===== config.mk =====
export PLATFORM = asap7
export DESIGN_NAME = instr_prefetch_flat
export DESIGN_NICKNAME = d
export VERILOG_FILES = /design/src/rtl/riscv_pkg.sv /design/src/rtl/instr_prefetch_if.sv /design/src/rtl/prefetch_fifo.sv /design/src/rtl/instr_prefetch.sv /design/src/flat_wrapper.sv
export SDC_FILE = /design/constraint.sdc
export NUM_CORES = 1
export LEC_CHECK = 0
export ABC_AREA = 1
export BUFFER_PORTS_ARGS = -buffer_cell BUFx2_ASAP7_75t_R
export CAP_MARGIN = 20
export CORE_MARGIN = 1.5
export CORE_UTILIZATION = 40
export CORNER = WC
export CTS_CLUSTER_SIZE = 16
export DETAILED_ROUTE_END_ITERATION = 12
export PLACE_DENSITY = 0.66
export SETUP_SLACK_MARGIN = 15.0
export SYNTH_ARGS = -nofsm -noshare
export SYNTH_HDL_FRONTEND = slang
export SYNTH_HIERARCHICAL = 1
export SYNTH_MINIMUM_KEEP_SIZE = 0
export SYNTH_SLANG_ARGS = --single-unit

===== constraint.sdc =====
# times in ps, capacitances in fF
create_clock -name clk -period 1063 [get_ports clk]
set_input_delay 159.45 -clock clk [delete_from_list [all_inputs] [get_ports clk]]
set_output_delay 159.45 -clock clk [all_outputs]
set_load 0.5 [all_outputs]

===== src/rtl/riscv_pkg.sv =====
// Shared types and constants for the fetch front end.
// Holds the prefetch queue entry and PC helpers.
package riscv_pkg;

  localparam int XLEN = 32;
  localparam int PREFETCH_DEPTH = 4;
  localparam logic [XLEN-1:0] RESET_PC = 32'h0000_0000;

  typedef struct packed {
    logic [XLEN-1:0] instr;
    logic [XLEN-1:0] pc;
  } pf_entry_t;

  function automatic logic [XLEN-1:0] pc_next(
    input logic [XLEN-1:0] pc
  );
    return pc + XLEN'(4);
  endfunction

endpackage


===== src/rtl/instr_prefetch_if.sv =====
// Instruction memory request/response bus.
// master = prefetcher, slave = memory.
interface instr_prefetch_if;
  import riscv_pkg::*;

  logic            req;
  logic [XLEN-1:0] addr;
  logic            gnt;
  logic            rvalid;
  logic [XLEN-1:0] rdata;

  modport master (
    output req, addr,
    input  gnt, rvalid, rdata
  );

  modport slave (
    input  req, addr,
    output gnt, rvalid, rdata
  );

endinterface


===== src/rtl/prefetch_fifo.sv =====
// Synchronous FIFO holding fetched {instr, pc} entries.
// Pointers wrap naturally at the power-of-two depth.
module prefetch_fifo
  import riscv_pkg::*;
#(
  parameter int DEPTH = PREFETCH_DEPTH
) (
  input  logic                     clk,
  input  logic                     rst,
  input  logic                     i_push,
  input  pf_entry_t                i_din,
  input  logic                     i_pop,
  input  logic                     i_flush,
  output pf_entry_t                o_dout,
  output logic                     o_full,
  output logic                     o_empty,
  output logic [$clog2(DEPTH):0]   o_count
);

  localparam int PW = $clog2(DEPTH);
  localparam int CW = PW + 1;

  pf_entry_t     r_mem [DEPTH];
  logic [PW-1:0] r_wr;
  logic [PW-1:0] r_rd;
  logic [CW-1:0] r_cnt;
  logic          w_push;
  logic          w_pop;

  assign w_push  = i_push && !o_full;
  assign w_pop   = i_pop && !o_empty;
  assign o_full  = (r_cnt == CW'(DEPTH));
  assign o_empty = (r_cnt == '0);
  assign o_count = r_cnt;
  assign o_dout  = r_mem[r_rd];

  // storage write; contents need no reset
  always_ff @(posedge clk) begin
    if (w_push) r_mem[r_wr] <= i_din;
  end

  // pointer and occupancy update; flush empties the queue
  always_ff @(posedge clk or posedge rst) begin
    if (rst) begin
      r_wr  <= '0;
      r_rd  <= '0;
      r_cnt <= '0;
    end else if (i_flush) begin
      r_wr  <= '0;
      r_rd  <= '0;
      r_cnt <= '0;
    end else begin
      if (w_push) r_wr <= r_wr + 1'b1;
      if (w_pop)  r_rd <= r_rd + 1'b1;
      r_cnt <= r_cnt + CW'(w_push) - CW'(w_pop);
    end
  end

endmodule


===== src/rtl/instr_prefetch.sv =====
// Instruction prefetcher: credit-limited fetch into a queue.
// Redirect flushes the queue and discards in-flight responses.
module instr_prefetch #(
  parameter int DEPTH = riscv_pkg::PREFETCH_DEPTH,
  parameter logic [riscv_pkg::XLEN-1:0] RESET_PC =
    riscv_pkg::RESET_PC
) (
  input  logic                       clk,
  input  logic                       rst,
  input  logic                       redirect,
  input  logic [riscv_pkg::XLEN-1:0] redirect_pc,
  input  logic                       stall,
  output logic                       instr_valid,
  output logic [riscv_pkg::XLEN-1:0] instr,
  output logic [riscv_pkg::XLEN-1:0] instr_pc,
  output logic [riscv_pkg::XLEN-1:0] instr_pcplus4,
  instr_prefetch_if.master           imem
);
  import riscv_pkg::*;

  localparam int CW = $clog2(DEPTH) + 1;
  localparam int SW = CW + 1;

  logic [XLEN-1:0] r_fetch_pc;
  logic [XLEN-1:0] r_resp_pc;
  logic [CW-1:0]   r_out;
  logic [CW-1:0]   r_disc;
  logic [CW-1:0]   w_cnt;
  logic [CW-1:0]   w_inflight;
  logic            w_full;
  logic            w_empty;
  logic            w_credit;
  logic            w_grant;
  logic            w_push;
  logic            w_pop;
  pf_entry_t       w_din;
  pf_entry_t       w_head;

  // queued plus in-flight may never exceed the queue size
  assign w_credit = (SW'(w_cnt) + SW'(r_out)) < SW'(DEPTH);

  assign imem.req  = !rst && !redirect && w_credit;
  assign imem.addr = r_fetch_pc & ~XLEN'(3);

  assign w_grant    = imem.req && imem.gnt;
  assign w_inflight = r_out + CW'(w_grant) - CW'(imem.rvalid);

  assign w_push = imem.rvalid && !redirect &&
                  (r_disc == '0) && !w_full;
  assign w_pop  = !w_empty && !stall && !redirect;
  assign w_din  = '{instr: imem.rdata, pc: r_resp_pc};

  assign instr_valid   = !w_empty;
  assign instr         = w_empty ? '0 : w_head.instr;
  assign instr_pc      = w_empty ? '0 : w_head.pc;
  assign instr_pcplus4 = w_empty ? '0 : pc_next(w_head.pc);

  prefetch_fifo #(
    .DEPTH (DEPTH)
  ) u_fifo (
    .clk     (clk),
    .rst     (rst),
    .i_push  (w_push),
    .i_din   (w_din),
    .i_pop   (w_pop),
    .i_flush (redirect),
    .o_dout  (w_head),
    .o_full  (w_full),
    .o_empty (w_empty),
    .o_count (w_cnt)
  );

  // fetch/response PCs, in-flight count and stale-response discard
  always_ff @(posedge clk or posedge rst) begin
    if (rst) begin
      r_fetch_pc <= RESET_PC;
      r_resp_pc  <= RESET_PC;
      r_out      <= '0;
      r_disc     <= '0;
    end else begin
      r_out <= w_inflight;
      if (redirect) begin
        r_fetch_pc <= redirect_pc;
        r_resp_pc  <= redirect_pc;
        r_disc     <= w_inflight;
      end else begin
        if (w_grant) r_fetch_pc <= pc_next(r_fetch_pc);
        if (imem.rvalid) begin
          if (r_disc != '0) r_disc <= r_disc - 1'b1;
          else r_resp_pc <= pc_next(r_resp_pc);
        end
      end
    end
  end

endmodule


===== src/flat_wrapper.sv =====
// flat-port wrapper written by rule: the top's interface ports become plain ports
module instr_prefetch_flat import riscv_pkg::*;
#(
  parameter int DEPTH = riscv_pkg::PREFETCH_DEPTH,
  parameter logic [riscv_pkg::XLEN-1:0] RESET_PC =
    riscv_pkg::RESET_PC
)
  (clk, rst, redirect, redirect_pc, stall, instr_valid, instr, instr_pc, instr_pcplus4, imem_req, imem_addr, imem_gnt, imem_rvalid, imem_rdata);
  instr_prefetch_if imem_i ();
  input  logic clk;
  input  logic rst;
  input  logic redirect;
  input  logic [riscv_pkg::XLEN-1:0] redirect_pc;
  input  logic stall;
  output logic instr_valid;
  output logic [riscv_pkg::XLEN-1:0] instr;
  output logic [riscv_pkg::XLEN-1:0] instr_pc;
  output logic [riscv_pkg::XLEN-1:0] instr_pcplus4;
  output wire logic [$bits(imem_i.req)-1:0] imem_req;
  output wire logic [$bits(imem_i.addr)-1:0] imem_addr;
  input wire logic [$bits(imem_i.gnt)-1:0] imem_gnt;
  input wire logic [$bits(imem_i.rvalid)-1:0] imem_rvalid;
  input wire logic [$bits(imem_i.rdata)-1:0] imem_rdata;
  assign imem_req = imem_i.req;
  assign imem_addr = imem_i.addr;
  assign imem_i.gnt = imem_gnt;
  assign imem_i.rvalid = imem_rvalid;
  assign imem_i.rdata = imem_rdata;
  instr_prefetch #(.DEPTH(DEPTH), .RESET_PC(RESET_PC)) u_core (.clk(clk), .rst(rst), .redirect(redirect), .redirect_pc(redirect_pc), .stall(stall), .instr_valid(instr_valid), .instr(instr), .instr_pc(instr_pc), .instr_pcplus4(instr_pcplus4), .imem(imem_i));
endmodule

==> summary.txt, run 1 <==
Layout
  • Most frequent cells in the layout: NAND2x1 (406), OAI21x1 (315), AO21x1 (298)
  • Area growth, synth to finish: 8.77%
  • # diodes: 0
  • Number of nets in the layout: 2,330
  • Proportion of layout cells with a drive suffix above 1: 0.188
  • Most common cell after layout, fill and taps aside: NAND2x1
  • Post-route cell area: 290 sq um
  • Final Util: 0.439

Power and ir drop
  • Power share of the clock group: 0.218
  • Seq pwr share: 0.495
  • Pwr Density: 3650 mW/mm^2
  • Tot Pwr: 1060 uW
  • Net Sw Frac: 0.313
  • Logic pwr share: 0.287
  • Net Sw Power: 331 uW
  • Worst VDD drop: 0.00139 V
  • Lkg Pwr: 3.31 uW
  • Int Pwr: 724 uW

Yosys
  • Synthesized area per cell: 0.129 sq um
  • Netlist cell types: 37
  • FF+latch count, synth: 331
  • Area of the mapped netlist: 267 sq um
  • Yosys top cell area share: 0.280
  • Synth top area cells: DFFHQNx1 (28%), OAI21x1 (14%), NAND2x1 (13%)
  • Register area share after synthesis: 0.387
  • Area leader, netlist: DFFHQNx1
  • Post-Syn Instances: 2,073
  • Yosys Warn Count: 34

Setup path
  • Top cell by count, worst path: NAND2x1
  • WP depth: 15
  • R2r startpoint: u_core/u_fifo/o_count[2]$_DFF_PP0_
  • Worst setup EP type: primary output
  • R2R Setup Slk: 345 ps
  • Slowest cell on crit path: DFFASRHQNx1
  • Critical Path AT: 841 ps
  • Worst setup path endpoint: instr_pcplus4[22]
  • Worst setup path category: flop to primary output
  • Worst R2R End: u_core/u_fifo/o_count[2]$_DFF_PP0_
  • Reg2Reg Depth: 12
  • CP Launch Type: flop
  • Crit path cell chain: INVx4 > AO21x1 > AO21x1 > NAND2x1 > NAND2x2 > NOR2x2 > NAND2x2 > INVx2 > NAND3x1 > NOR2x1 > NAND2x1 > INVx1 > NAND2x1 > AND3x1 > BUFx2
  • Critical Path Fanout Max: 68
  • CP bufs+invs: 4
  • CP peak stage delay: 113 ps
  • Largest delay contributor family on the critical path: simple AND/OR/NAND/NOR gates
  • Critical Path RT: 904 ps
  • Worst Setup SP: u_core/u_fifo/r_rd[0]$_DFFE_PP0P_

Routing
  • Initial DRC count: 257
  • Drt first pass iters: 4
  • DR vias/cell: 7.28
  • Post-DRT Antenna Nets: 0
  • Total Wirelength: 5760 um
  • Vias: 18,200
  • # DRC: 0
  • WL/cell: 2.30 um

Clocking
  • Root buffer cell: BUFx8
  • Worst skew pair latency: 136 ps
  • CTS H-tree lvls: 1
  • Reg clk slew, reported paths: 22 ps
  • CTS sink cnt: 331
  • # Post-CTS Setup Buffers: 0
  • Worst-case clock buffer depth: 3
  • Clock tree from TritonCTS: done
  • Num CTS Buffers: 24

GRT
  • Number of global-route vias before repair: 16,700
  • Total GRT Usage: 0.0817
  • First-pass GRT wire length: 9000 um
  • GR Util M2: 0.211
  • Gr busiest metal: M2
  • GR Util M4: 0.0193
  • Pin count of the biggest net entering global routing: 103
  • M3 Use GR: 0.156
  • Total gr overflow: 0

Die
  • I/O pin cnt: 200
  • Die width: 28.8 um
  • Die area: 831 sq um
  • Num rows: 95
  • Starting density of the core: 0.404
  • Core ar.: 661 sq um
  • Die Y: 28.8 um

Timing
  • Final setup fails: 0
  • Max Slew Vio Count: 0
  • Max Fclk: 1.00 GHz
  • Slew @ Worst Pin: 269 ps
  • TNS Setup: 0 ps
  • Fin. Hold Viols: 0
  • Period utilization: 0.941
  • Setup Skew: 13.1 ps
  • Unrepaired setup endpoints after global routing: no
  • Final min period: 1000 ps
  • Slew margin rel.: 0.159

Placed design
  • Dpl hpwl: 4180 um
  • GPL Wtd Cong: 0.562
  • I/O Buffers: 197
  • Placed Area: 281 sq um

Run
  • Maxcap violations: 0

Worst hold path
  • Worst min-delay path category: input port to async pin

Run status
  • Status: completed
## registers in the layout, indices dropped and copies added (netlist names)
name	cells
u_core/r_disc	3
u_core/r_fetch_pc	30
u_core/r_out	3
u_core/r_resp_pc	32
u_core/u_fifo/o_count	3
u_core/u_fifo/r_mem	256
u_core/u_fifo/r_rd	2
u_core/u_fifo/r_wr	2
## worst min-delay path by stage
stage	from	to	slack, ps	cells past startpoint
2_1_floorplan	u_core/u_fifo/r_mem[0][0]$_DFFE_PP_	u_core/u_fifo/r_mem[0][0]$_DFFE_PP_	73	1
3_3_place_gp	u_core/u_fifo/r_mem[2][52]$_DFFE_PP_	u_core/u_fifo/r_mem[2][52]$_DFFE_PP_	74	1
3_5_place_dp	u_core/u_fifo/r_mem[2][61]$_DFFE_PP_	u_core/u_fifo/r_mem[2][61]$_DFFE_PP_	75	1
4_1_cts	redirect_pc[1]	u_core/r_resp_pc[1]$_DFFE_PP0P_	45	2
5_1_grt	redirect_pc[1]	u_core/r_resp_pc[1]$_DFFE_PP0P_	42	2
6_report	rst	u_core/u_fifo/o_count[0]$_DFF_PP0_	51	2
## per-stage QoR
| stage | hold WS [ps] | instances | setup WS, ps |
|---|---|---|---|
| 6_report | 50.6 | 2503 | 62.6 |
| 5_1_grt | 41.6 | 2503 | 17.1 |
| 4_1_cts | 45.4 | 2503 | 32.3 |
| 3_5_place_dp | 75.5 | 2470 | 182 |
| 3_3_place_gp | 74.5 | 2470 | 188 |
| 2_1_floorplan | 72.8 | 2147 | 311 |
## per-layer routing
metal | routed length [um] | share of wire
M2 | 2530 | 0.44
M3 | 2620 | 0.45
M4 | 489 | 0.085
M5 | 124 | 0.022
M6 | 0 | 0
M7 | 0 | 0
## logic make-up (layout without fill, tap and decap cells)
| group | after synthesis | in the layout | share of synthesized area |
|---|---|---|---|
| AND/OR/NAND/NOR | 707 | 707 | 0.242 |
| buffers and inverters | 283 | 401 | 0.0699 |
| AO/OA/AOI/OAI | 724 | 724 | 0.286 |
| adder cells (fa/ha/maj) | 3 | 3 | 0.00202 |
| flip-flops | 331 | 331 | 0.387 |
| other | 3 | 77 | 0.000492 |
| XOR/XNOR | 22 | 22 | 0.0132 |
## layout make-up
type / instances / area (sq um)
sequential: 331 / 103
tap: 238 / 6.94
inverter: 145 / 6.58
tie: 77 / 3.37
fill: 3290 / 371
clock inverter: 1 / 0.379
clock buffer: 32 / 8.21
timing repair buffer: 223 / 16.7
multi-input combinational: 1456 / 145
## power groups by stage
stage                     Sequential, uW  Clock [uW]  Combinational, uW
after global routing                 531         242                323
final                                524         231                303
after detailed placement             533           0                304
after floorplan                      523           0                261
after global placement               531           0                300
after CTS                            524         233                305
## synth_stat cells
cell and instances:
NAND2x1 406, OAI21x1 315, AO21x1 298, DFFHQNx1 256
INVx1 140, NOR2x1 102, AND2x2 87, BUFx2 79
DFFASRHQNx1 75, AND3x1 45, AOI21x1 43, BUFx3 34
OA21x2 34, AOI22x1 24, NAND3x1 21, XOR2x2 21
BUFx6f 19, OR3x1 13, AND4x1 9, OR4x1 8
NOR3x1 7, BUFx4f 6, NAND2x2 6, INVx2 4
OA211x2 4, OA22x2 3, FAx1 2, NOR2x2 2
TIEHIx1 2, AO221x1 1, AOI211x1 1, INVx3 1
MAJx2 1, OAI22x1 1, OR2x2 1, TIELOx1 1
XNOR2x2 1
## timing repair
item / CTS / global route
setup endpoints to repair: 0 / 4
resized for setup: 0 / 1
hold buffers: 0 / 0
Power figures use the tool's default switching activity.
==> run 2: changes to the inputs <==
- ABC_AREA: 1 -> 0
==> run 2 against run 1 <==
  * Clock skew is 0.16 ps lower
  * Flip-flop and latch count did not move
  * Final cell count decreased by 3.2%
  * Non-clock buffer count increased by 2
  * Utilization shrank 0.071 points
  * Via count shrank 2.0%
  * Power decreased by 18%
  * Synthesized area is 4.4% lower
  * Clock power shrank 3%
==> summary.txt, run 2 <==
Timing
  • Final min period: 1023 ps (was 1000 ps)
  • Slew margin rel.: 0.188 (was 0.159)
  • Fin. Hold Viols: 0 (unchanged)
  • TNS Setup: 0 ps (unchanged)
  • Unrepaired setup endpoints after global routing: no (unchanged)
  • Slew @ Worst Pin: 260 ps (was 269 ps)
  • Period utilization: 0.963 (was 0.941)
  • Max Slew Vio Count: 0 (unchanged)
  • Setup Skew: 12.9 ps (was 13.1 ps)
  • Max Fclk: 0.977 GHz (was 1.00 GHz)
  • Final setup fails: 0 (unchanged)

Placed design
  • I/O Buffers: 197 (unchanged)
  • Placed Area: 269 sq um (was 281 sq um)
  • GPL Wtd Cong: 0.551 (was 0.562)
  • Dpl hpwl: 3890 um (was 4180 um)

Setup path
  • CP peak stage delay: 131 ps (was 113 ps)
  • Worst setup EP type: primary output (unchanged)
  • R2r startpoint: u_core/r_disc[0]$_DFFE_PP0P_ (was u_core/u_fifo/o_count[2]$_DFF_PP0_)
  • Critical Path AT: 864 ps (was 841 ps)
  • Slowest cell on crit path: DFFASRHQNx1 (unchanged)
  • Critical Path Fanout Max: 12 (was 68)
  • Top cell by count, worst path: AND4x1 (was NAND2x1)
  • Crit path cell chain: BUFx12 > BUFx6f > NAND2x1 > OA211x2 > AO21x1 > AND4x1 > AND4x1 > AND5x2 > AND4x1 > AND3x1 > OA21x2 > BUFx2 (was INVx4 > AO21x1 > AO21x1 > NAND2x1 > NAND2x2 > NOR2x2 > NAND2x2 > INVx2 > NAND3x1 > NOR2x1 > NAND2x1 > INVx1 > NAND2x1 > AND3x1 > BUFx2)
  • Critical Path RT: 904 ps (about the same)
  • Worst R2R End: u_core/u_fifo/r_mem[3][38]$_DFFE_PP_ (was u_core/u_fifo/o_count[2]$_DFF_PP0_)
  • R2R Setup Slk: 324 ps (was 345 ps)
  • CP Launch Type: flop (unchanged)
  • Reg2Reg Depth: 8 (was 12)
  • Worst setup path category: flop to primary output (unchanged)

Clocking
  • Worst skew pair latency: 133 ps (was 136 ps)
  • Hold-fix buffers, CTS: 0 (unchanged)
  • CTS H-tree lvls: 1 (unchanged)
  • CTS sink cnt: 331 (unchanged)
  • Clock tree from TritonCTS: done (unchanged)
  • Num CTS Buffers: 24 (unchanged)
  • Reg clk slew, reported paths: 21 ps (was 22 ps)
  • Root buffer cell: BUFx8 (unchanged)
  • Worst-case clock buffer depth: 3 (unchanged)

Layout
  • Register area: 103 sq um (unchanged)
  • Post-route cell area: 278 sq um (was 290 sq um)
  • Multi-input gate area: 129 sq um (was 145 sq um)
  • Area growth, synth to finish: 8.85% (was 8.77%)
  • Largest registers: u_core/u_fifo/r_mem x256, u_core/r_resp_pc x32, u_core/r_fetch_pc x30 (unchanged)
  • Most common cell after layout, fill and taps aside: AO21x1 (was NAND2x1)
  • Proportion of layout cells with a drive suffix above 1: 0.304 (was 0.188)
  • Max FFs per register: 256 (unchanged)
  • # fillers: 3,161 (was 3,290)
  • Most frequent cells in the layout: AO21x1 (395), DFFHQNx1 (256), INVx1 (215) (was NAND2x1 (406), OAI21x1 (315), AO21x1 (298))
  • Number of nets in the layout: 2,257 (was 2,330)
  • Top reg by flops: u_core/u_fifo/r_mem (unchanged)
  • # diodes: 0 (unchanged)

Power and ir drop
  • Lkg Pwr: 3.58 uW (was 3.31 uW)
  • Pwr Density: 3110 mW/mm^2 (was 3650 mW/mm^2)
  • Tot Pwr: 864 uW (was 1060 uW)
  • Worst VDD drop: 0.00144 V (was 0.00139 V)

Run
  • Maxcap violations: 0 (unchanged)

Yosys
  • Most frequent cells after synthesis: AO21x1 (395), DFFHQNx1 (256), INVx1 (219) (was NAND2x1 (406), OAI21x1 (315), AO21x1 (298))
  • FF+latch count, synth: 331 (unchanged)
  • Compound-gate portion of the synthesized area: 0.276 (was 0.286)
  • Largest family of logic cells by synthesized area: compound AO/OA/AOI/OAI gates (unchanged)
  • Post-synthesis simple-gate area fraction: 0.188 (was 0.242)
  • XOR/XNOR share of the synthesized area: 0.0400 (was 0.0132)
  • Ys flop type: DFFHQNx1 (unchanged)
  • Yosys top cell area share: 0.293 (was 0.280)
  • Area of the mapped netlist: 255 sq um (was 267 sq um)
  • Register area share after synthesis: 0.404 (was 0.387)
  • Asr flop ratio synth: 0.227 (unchanged)
  • Area leader, netlist: DFFHQNx1 (unchanged)
  • Synthesized area per cell: 0.127 sq um (was 0.129 sq um)
  • Count leader, synth: AO21x1 (was NAND2x1)
  • Adder-Cell Fraction of Synth Area: 0.00160 (was 0.00202)
  • Netlist cell types: 40 (was 37)
  • Yosys Warn Count: 34 (unchanged)
  • Post-Syn Instances: 2,011 (was 2,073)
  • Synth top area cells: DFFHQNx1 (29%), AO21x1 (14%), DFFASRHQNx1 (11%) (was DFFHQNx1 (28%), OAI21x1 (14%), NAND2x1 (13%))

Routing
  • DRT M2 WL: 2590 um (was 2530 um)
  • WL/cell: 2.46 um (was 2.30 um)
  • Total Wirelength: 5970 um (was 5760 um)
  • Initial DRC count: 517 (was 257)
  • Drt first pass iters: 5 (was 4)
  • Vias: 17,800 (was 18,200)
  • Post-DRT Antenna Nets: 0 (unchanged)
  • M4 WL post-DR: 604 um (was 489 um)
  • DR vias/cell: 7.36 (was 7.28)
  • WL M3: 2650 um (was 2620 um)
  • # DRC: 0 (unchanged)

Die
  • Num rows: 93 (was 95)
  • Die width: 28.2 um (was 28.8 um)
  • Die area: 798 sq um (was 831 sq um)
  • I/O pin cnt: 200 (unchanged)
  • Core ar.: 633 sq um (was 661 sq um)
  • Die Y: 28.2 um (was 28.8 um)
  • Starting density of the core: 0.403 (was 0.404)

Worst hold path
  • Startpoint of the worst hold path: redirect_pc[25]
  • Hold path depth: 2
  • Worst min-delay path category: input port to flop (was input port to async pin)
  • WHS Endpoint: u_core/r_fetch_pc[25]$_DFFE_PP0P_

GRT
  • First-pass GRT wire length: 8910 um (was 9000 um)
  • Total GRT Usage: 0.0857 (was 0.0817)
  • Pin count of the biggest net entering global routing: 73 (was 103)
  • Number of global-route vias before repair: 16,000 (was 16,700)
  • Total gr overflow: 0 (unchanged)

Run status
  • Status: completed (unchanged)
run 2: timing repair:
| action | in CTS | in global routing |
|---|---|---|
| resized for setup | 0 | 9 |
| setup buffers | 0 | 1 |
| setup endpoints to repair | 0 | 5 |
| hold endpoints to repair | 0 | 0 |
run 2: how the worst max path moves through the flow:
| stage | from | to | depth (start not counted) |
|---|---|---|---|
| after floorplan | u_core/u_fifo/r_rd[0]$_DFFE_PP0P_ | instr_pcplus4[31] | 12 |
| after global placement | u_core/u_fifo/r_rd[0]$_DFFE_PP0P_ | instr_pcplus4[26] | 10 |
| after detailed placement | u_core/u_fifo/r_rd[0]$_DFFE_PP0P_ | instr_pcplus4[26] | 10 |
| after CTS | u_core/u_fifo/r_rd[0]$_DFFE_PP0P_ | instr_pcplus4[26] | 10 |
| after global routing | u_core/u_fifo/r_rd[0]$_DFFE_PP0P_ | instr_pcplus4[31] | 12 |
| final | u_core/u_fifo/r_rd[0]$_DFFE_PP0P_ | instr_pcplus4[31] | 12 |
run 2: logic make-up (layout without fill, tap and decap cells):
family | count (synthesis) | after routing
AO/OA/AOI/OAI | 709 | 709
flip-flops | 331 | 331
AND/OR/NAND/NOR | 533 | 533
other | 3 | 77
buffers and inverters | 370 | 476
adder cells (fa/ha/maj) | 2 | 2
XOR/XNOR | 63 | 63
run 2: worst max-delay path: cells and delay by family, from the launching register on:
family	cells	cell delay (ps)
flip-flops	1	131
AO/OA/AOI/OAI	3	116
buffers and inverters	3	131
AND/OR/NAND/NOR	6	348
run 2: power breakdown:
part	internal, uW	leakage [uW]	total, uW	switching (uW)
logic	123	2.40	230	105
registers	377	1.00	410	32.0
clock network	123	0.172	224	101
total	623	3.58	864	238
run 2: metrics by stage:
stage          std cells  utilization  setup slack [ps]  hold WS, ps
2_1_floorplan       2085            -               228         94.4
3_3_place_gp        2389        0.425               176         96.0
3_5_place_dp        2389        0.425               164         96.3
4_1_cts             2421        0.437              18.9         52.3
5_1_grt             2424        0.438              14.1         51.8
6_report            2424        0.438              39.6         59.8
run 2: routing by layer:
| metal | part of all wire | up-vias | GRT usage |
|---|---|---|---|
| M1 | - | 6888 | - |
| M2 | 0.43 | 9790 | 0.224 |
| M3 | 0.44 | 1054 | 0.160 |
| M4 | 0.10 | 115 | 0.0235 |
| M5 | 0.022 | 0 | 0.0111 |
| M6 | 0 | 0 | 0 |
| M7 | 0 | - | 0 |
run 2: layout make-up:
cell class | instances | share of cell area
flip-flops and latches | 331 | 0.371
well taps | 233 | 0.0245
inverters | 219 | 0.0349
clock buffers | 30 | 0.0286
tie cells | 77 | 0.0121
clock inverters | 2 | 0.000473
repair buffers | 225 | 0.0630
multi-input cells | 1307 | 0.465
==> run 3: changes to the inputs <==
- CORE_MARGIN: 1.5 -> default
==> run 3 against run 2 <==
  * Fmax increased by 0.29%
  * Largest cell class unchanged
  * Design area increased by 0.28%
  * Die area decreased by 7.0%
  * Critical path type unchanged
  * Critical path depth unchanged
==> summary.txt, run 3 (synthesis results as in run 2) <==
Setup path
  • Critical Path AT: 861 ps (was 864 ps)
  • Critical Path Fanout Max: 45 (was 12)
  • CP Launch Type: flop (unchanged)
  • CP bufs+invs: 3 (unchanged)
  • Worst setup path category: flop to primary output (unchanged)
  • Top cell by count, worst path: AND4x2 (was AND4x1)
  • CP peak stage delay: 111 ps (was 131 ps)
  • Slowest cell on crit path: DFFASRHQNx1 (unchanged)
  • Critical Path RT: 904 ps (about the same)
  • Crit path cell chain: BUFx10 > BUFx10 > NAND2x1 > OA211x2 > AO21x1 > AND4x2 > AND4x2 > AND5x2 > AND4x2 > AND3x1 > OA21x2 > BUFx2 (was BUFx12 > BUFx6f > NAND2x1 > OA211x2 > AO21x1 > AND4x1 > AND4x1 > AND5x2 > AND4x1 > AND3x1 > OA21x2 > BUFx2)
  • Largest delay contributor family on the critical path: simple AND/OR/NAND/NOR gates (unchanged)
  • Worst setup EP type: primary output (unchanged)

Timing
  • Slew margin rel.: 0.160 (was 0.188)
  • Max Fclk: 0.980 GHz (was 0.977 GHz)
  • Slew @ Worst Pin: 269 ps (was 260 ps)
  • Max Slew Vio Count: 0 (unchanged)
  • Final min period: 1020 ps (was 1023 ps)
  • TNS Setup: 0 ps (unchanged)
  • Setup Skew: 12.3 ps (was 12.9 ps)
  • Final setup fails: 0 (unchanged)
  • Fin. Hold Viols: 0 (unchanged)
  • Unrepaired setup endpoints after global routing: no (unchanged)
  • Setup ws final: 42.5 ps (was 39.6 ps)
  • Period utilization: 0.960 (was 0.963)

Clocking
  • Hold-fix buffers, CTS: 0 (unchanged)
  • Root buffer cell: BUFx8 (unchanged)
  • Worst-case clock buffer depth: 3 (unchanged)
  • CTS H-tree lvls: 1 (unchanged)
  • Num CTS Buffers: 24 (unchanged)
  • CTS sink cnt: 331 (unchanged)
  • Worst skew pair latency: 136 ps (was 133 ps)
  • Clock tree from TritonCTS: done (unchanged)
  • Reg clk slew, reported paths: 21 ps (about the same)

Power and ir drop
  • Power share of the clock group: 0.265 (was 0.259)
  • Lkg Pwr: 3.59 uW (was 3.58 uW)
  • Int Pwr: 628 uW (was 623 uW)
  • Seq pwr share: 0.470 (was 0.475)
  • Worst VDD drop: 0.00122 V (was 0.00144 V)
  • Pwr Density: 3140 mW/mm^2 (was 3110 mW/mm^2)
  • Net Sw Frac: 0.277 (was 0.276)
  • Net Sw Power: 242 uW (was 238 uW)
  • Logic pwr share: 0.265 (was 0.266)
  • Tot Pwr: 873 uW (was 864 uW)

Placed design
  • GPL Wtd Cong: 0.560 (was 0.551)
  • Place WS: 165 ps (was 164 ps)
  • I/O Buffers: 197 (unchanged)
  • Dpl hpwl: 3780 um (was 3890 um)

GRT
  • First-pass GRT wire length: 8800 um (was 8910 um)
  • Pin count of the biggest net entering global routing: 97 (was 73)
  • Number of global-route vias before repair: 16,300 (was 16,000)
  • Total gr overflow: 0 (unchanged)
  • Total GRT Usage: 0.0913 (was 0.0857)
  • Gr busiest metal: M2 (unchanged)
  • GR Util M4: 0.0246 (was 0.0235)
  • GR Util M2: 0.236 (was 0.224)
  • M3 Use GR: 0.174 (was 0.160)

Layout
  • # diodes: 0 (unchanged)
  • # fillers: 3,137 (was 3,161)
  • Max FFs per register: 256 (unchanged)
  • Top reg by flops: u_core/u_fifo/r_mem (unchanged)
  • Largest registers: u_core/u_fifo/r_mem x256, u_core/r_resp_pc x32, u_core/r_fetch_pc x30 (unchanged)
  • Proportion of layout cells with a drive suffix above 1: 0.308 (was 0.304)
  • Number of nets in the layout: 2,261 (was 2,257)
  • Most frequent cells in the layout: AO21x1 (393), DFFHQNx1 (256), BUFx2 (221) (was AO21x1 (395), DFFHQNx1 (256), INVx1 (215))
  • Area growth, synth to finish: 9.15% (was 8.85%)
  • Most common cell after layout, fill and taps aside: AO21x1 (unchanged)

Die
  • Starting density of the core: 0.403 (unchanged)
  • Core ar.: 633 sq um (unchanged)
  • Num rows: 93 (unchanged)
  • I/O pin cnt: 200 (unchanged)
  • Die Y: 27.2 um (was 28.2 um)
  • Die width: 27.2 um (was 28.2 um)
  • Die area: 742 sq um (was 798 sq um)

Routing
  • Vias: 17,800 (about the same)
  • # DRC: 0 (unchanged)
  • Drt first pass iters: 4 (was 5)
  • DR vias/cell: 7.32 (was 7.36)
  • Post-DRT Antenna Nets: 0 (unchanged)
  • Initial DRC count: 283 (was 517)
  • WL/cell: 2.38 um (was 2.46 um)
  • Total Wirelength: 5780 um (was 5970 um)

Run
  • Maxcap violations: 0 (unchanged)

Worst hold path
  • Worst min-delay path category: input port to async pin (was input port to flop)

Run status
  • Status: completed (unchanged)
run 3: metal layers:
metal	wire, um	share of wire
M7	0	0
M6	0	0
M5	127	0.022
M4	554	0.096
M3	2590	0.45
M2	2500	0.43
run 3: timing repair:
| action | in CTS | in global routing |
|---|---|---|
| setup endpoints to repair | 0 | 7 |
| resized for setup | 0 | 7 |
| endpoints found under the hold margin | 0 | 0 |
| setup buffers | 0 | 3 |
run 3: through the flow:
stage          cell area (sq um)  hold slack [ps]  utilization  instances
2_1_floorplan                258             94.4            -       2085
3_3_place_gp                 269             96.2        0.425       2392
3_5_place_dp                 269             96.1        0.425       2392
4_1_cts                      278             50.1        0.439       2426
5_1_grt                      278             49.9        0.440       2430
6_report                     278             55.8        0.440       2430
run 3: cell type report:
type	instances	area, sq um	area share
multi-input cells	1307	129	0.464
flip-flops and latches	331	103	0.370
repair buffers	229	17.6	0.0633
inverters	219	9.68	0.0348
clock buffers	33	8.28	0.0298
well taps	233	6.79	0.0244
tie cells	77	3.37	0.0121
clock inverters	1	0.379	0.00136
run 3: worst reg2reg max path, stage by stage (launching register included):
cell         delay [ps]
DFFASRHQNx1          97
NAND2x1              30
OR3x1               112
OR3x1                65
INVx1                61
OA211x2             107
AND2x2               96
BUFx5                99
AO21x1               85
run 3: path summary, 6_finish.rpt:
| check | start | to | slack, ps | cells past startpoint |
|---|---|---|---|---|
| worst max-delay path | u_core/u_fifo/r_rd[0]$_DFFE_PP0P_ | instr_pcplus4[31] | 43 | 12 |
| worst min-delay path | rst | u_core/u_fifo/r_rd[1]$_DFFE_PP0P_ | 56 | 2 |
| worst max register to register | u_core/r_disc[0]$_DFFE_PP0P_ | u_core/u_fifo/r_mem[2][18]$_DFFE_PP_ | 283 | 8 |
| worst min register to register | u_core/u_fifo/r_mem[0][36]$_DFFE_PP_ | u_core/u_fifo/r_mem[0][36]$_DFFE_PP_ | 97 | 2 |
| max in group asynchronous | rst | u_core/r_resp_pc[12]$_DFFE_PP0P_ | 780 | 3 |
| min in group clk | redirect_pc[18] | u_core/r_resp_pc[18]$_DFFE_PP0P_ | 58 | 2 |
run 3: power groups by stage:
stage / combinational (uW) / sequential (uW) / clock [uW]
after floorplan: 201 / 415 / 0
after global placement: 228 / 418 / 0
after detailed placement: 231 / 419 / 0
after CTS: 232 / 410 / 234
after global routing: 245 / 413 / 243
final: 232 / 410 / 231
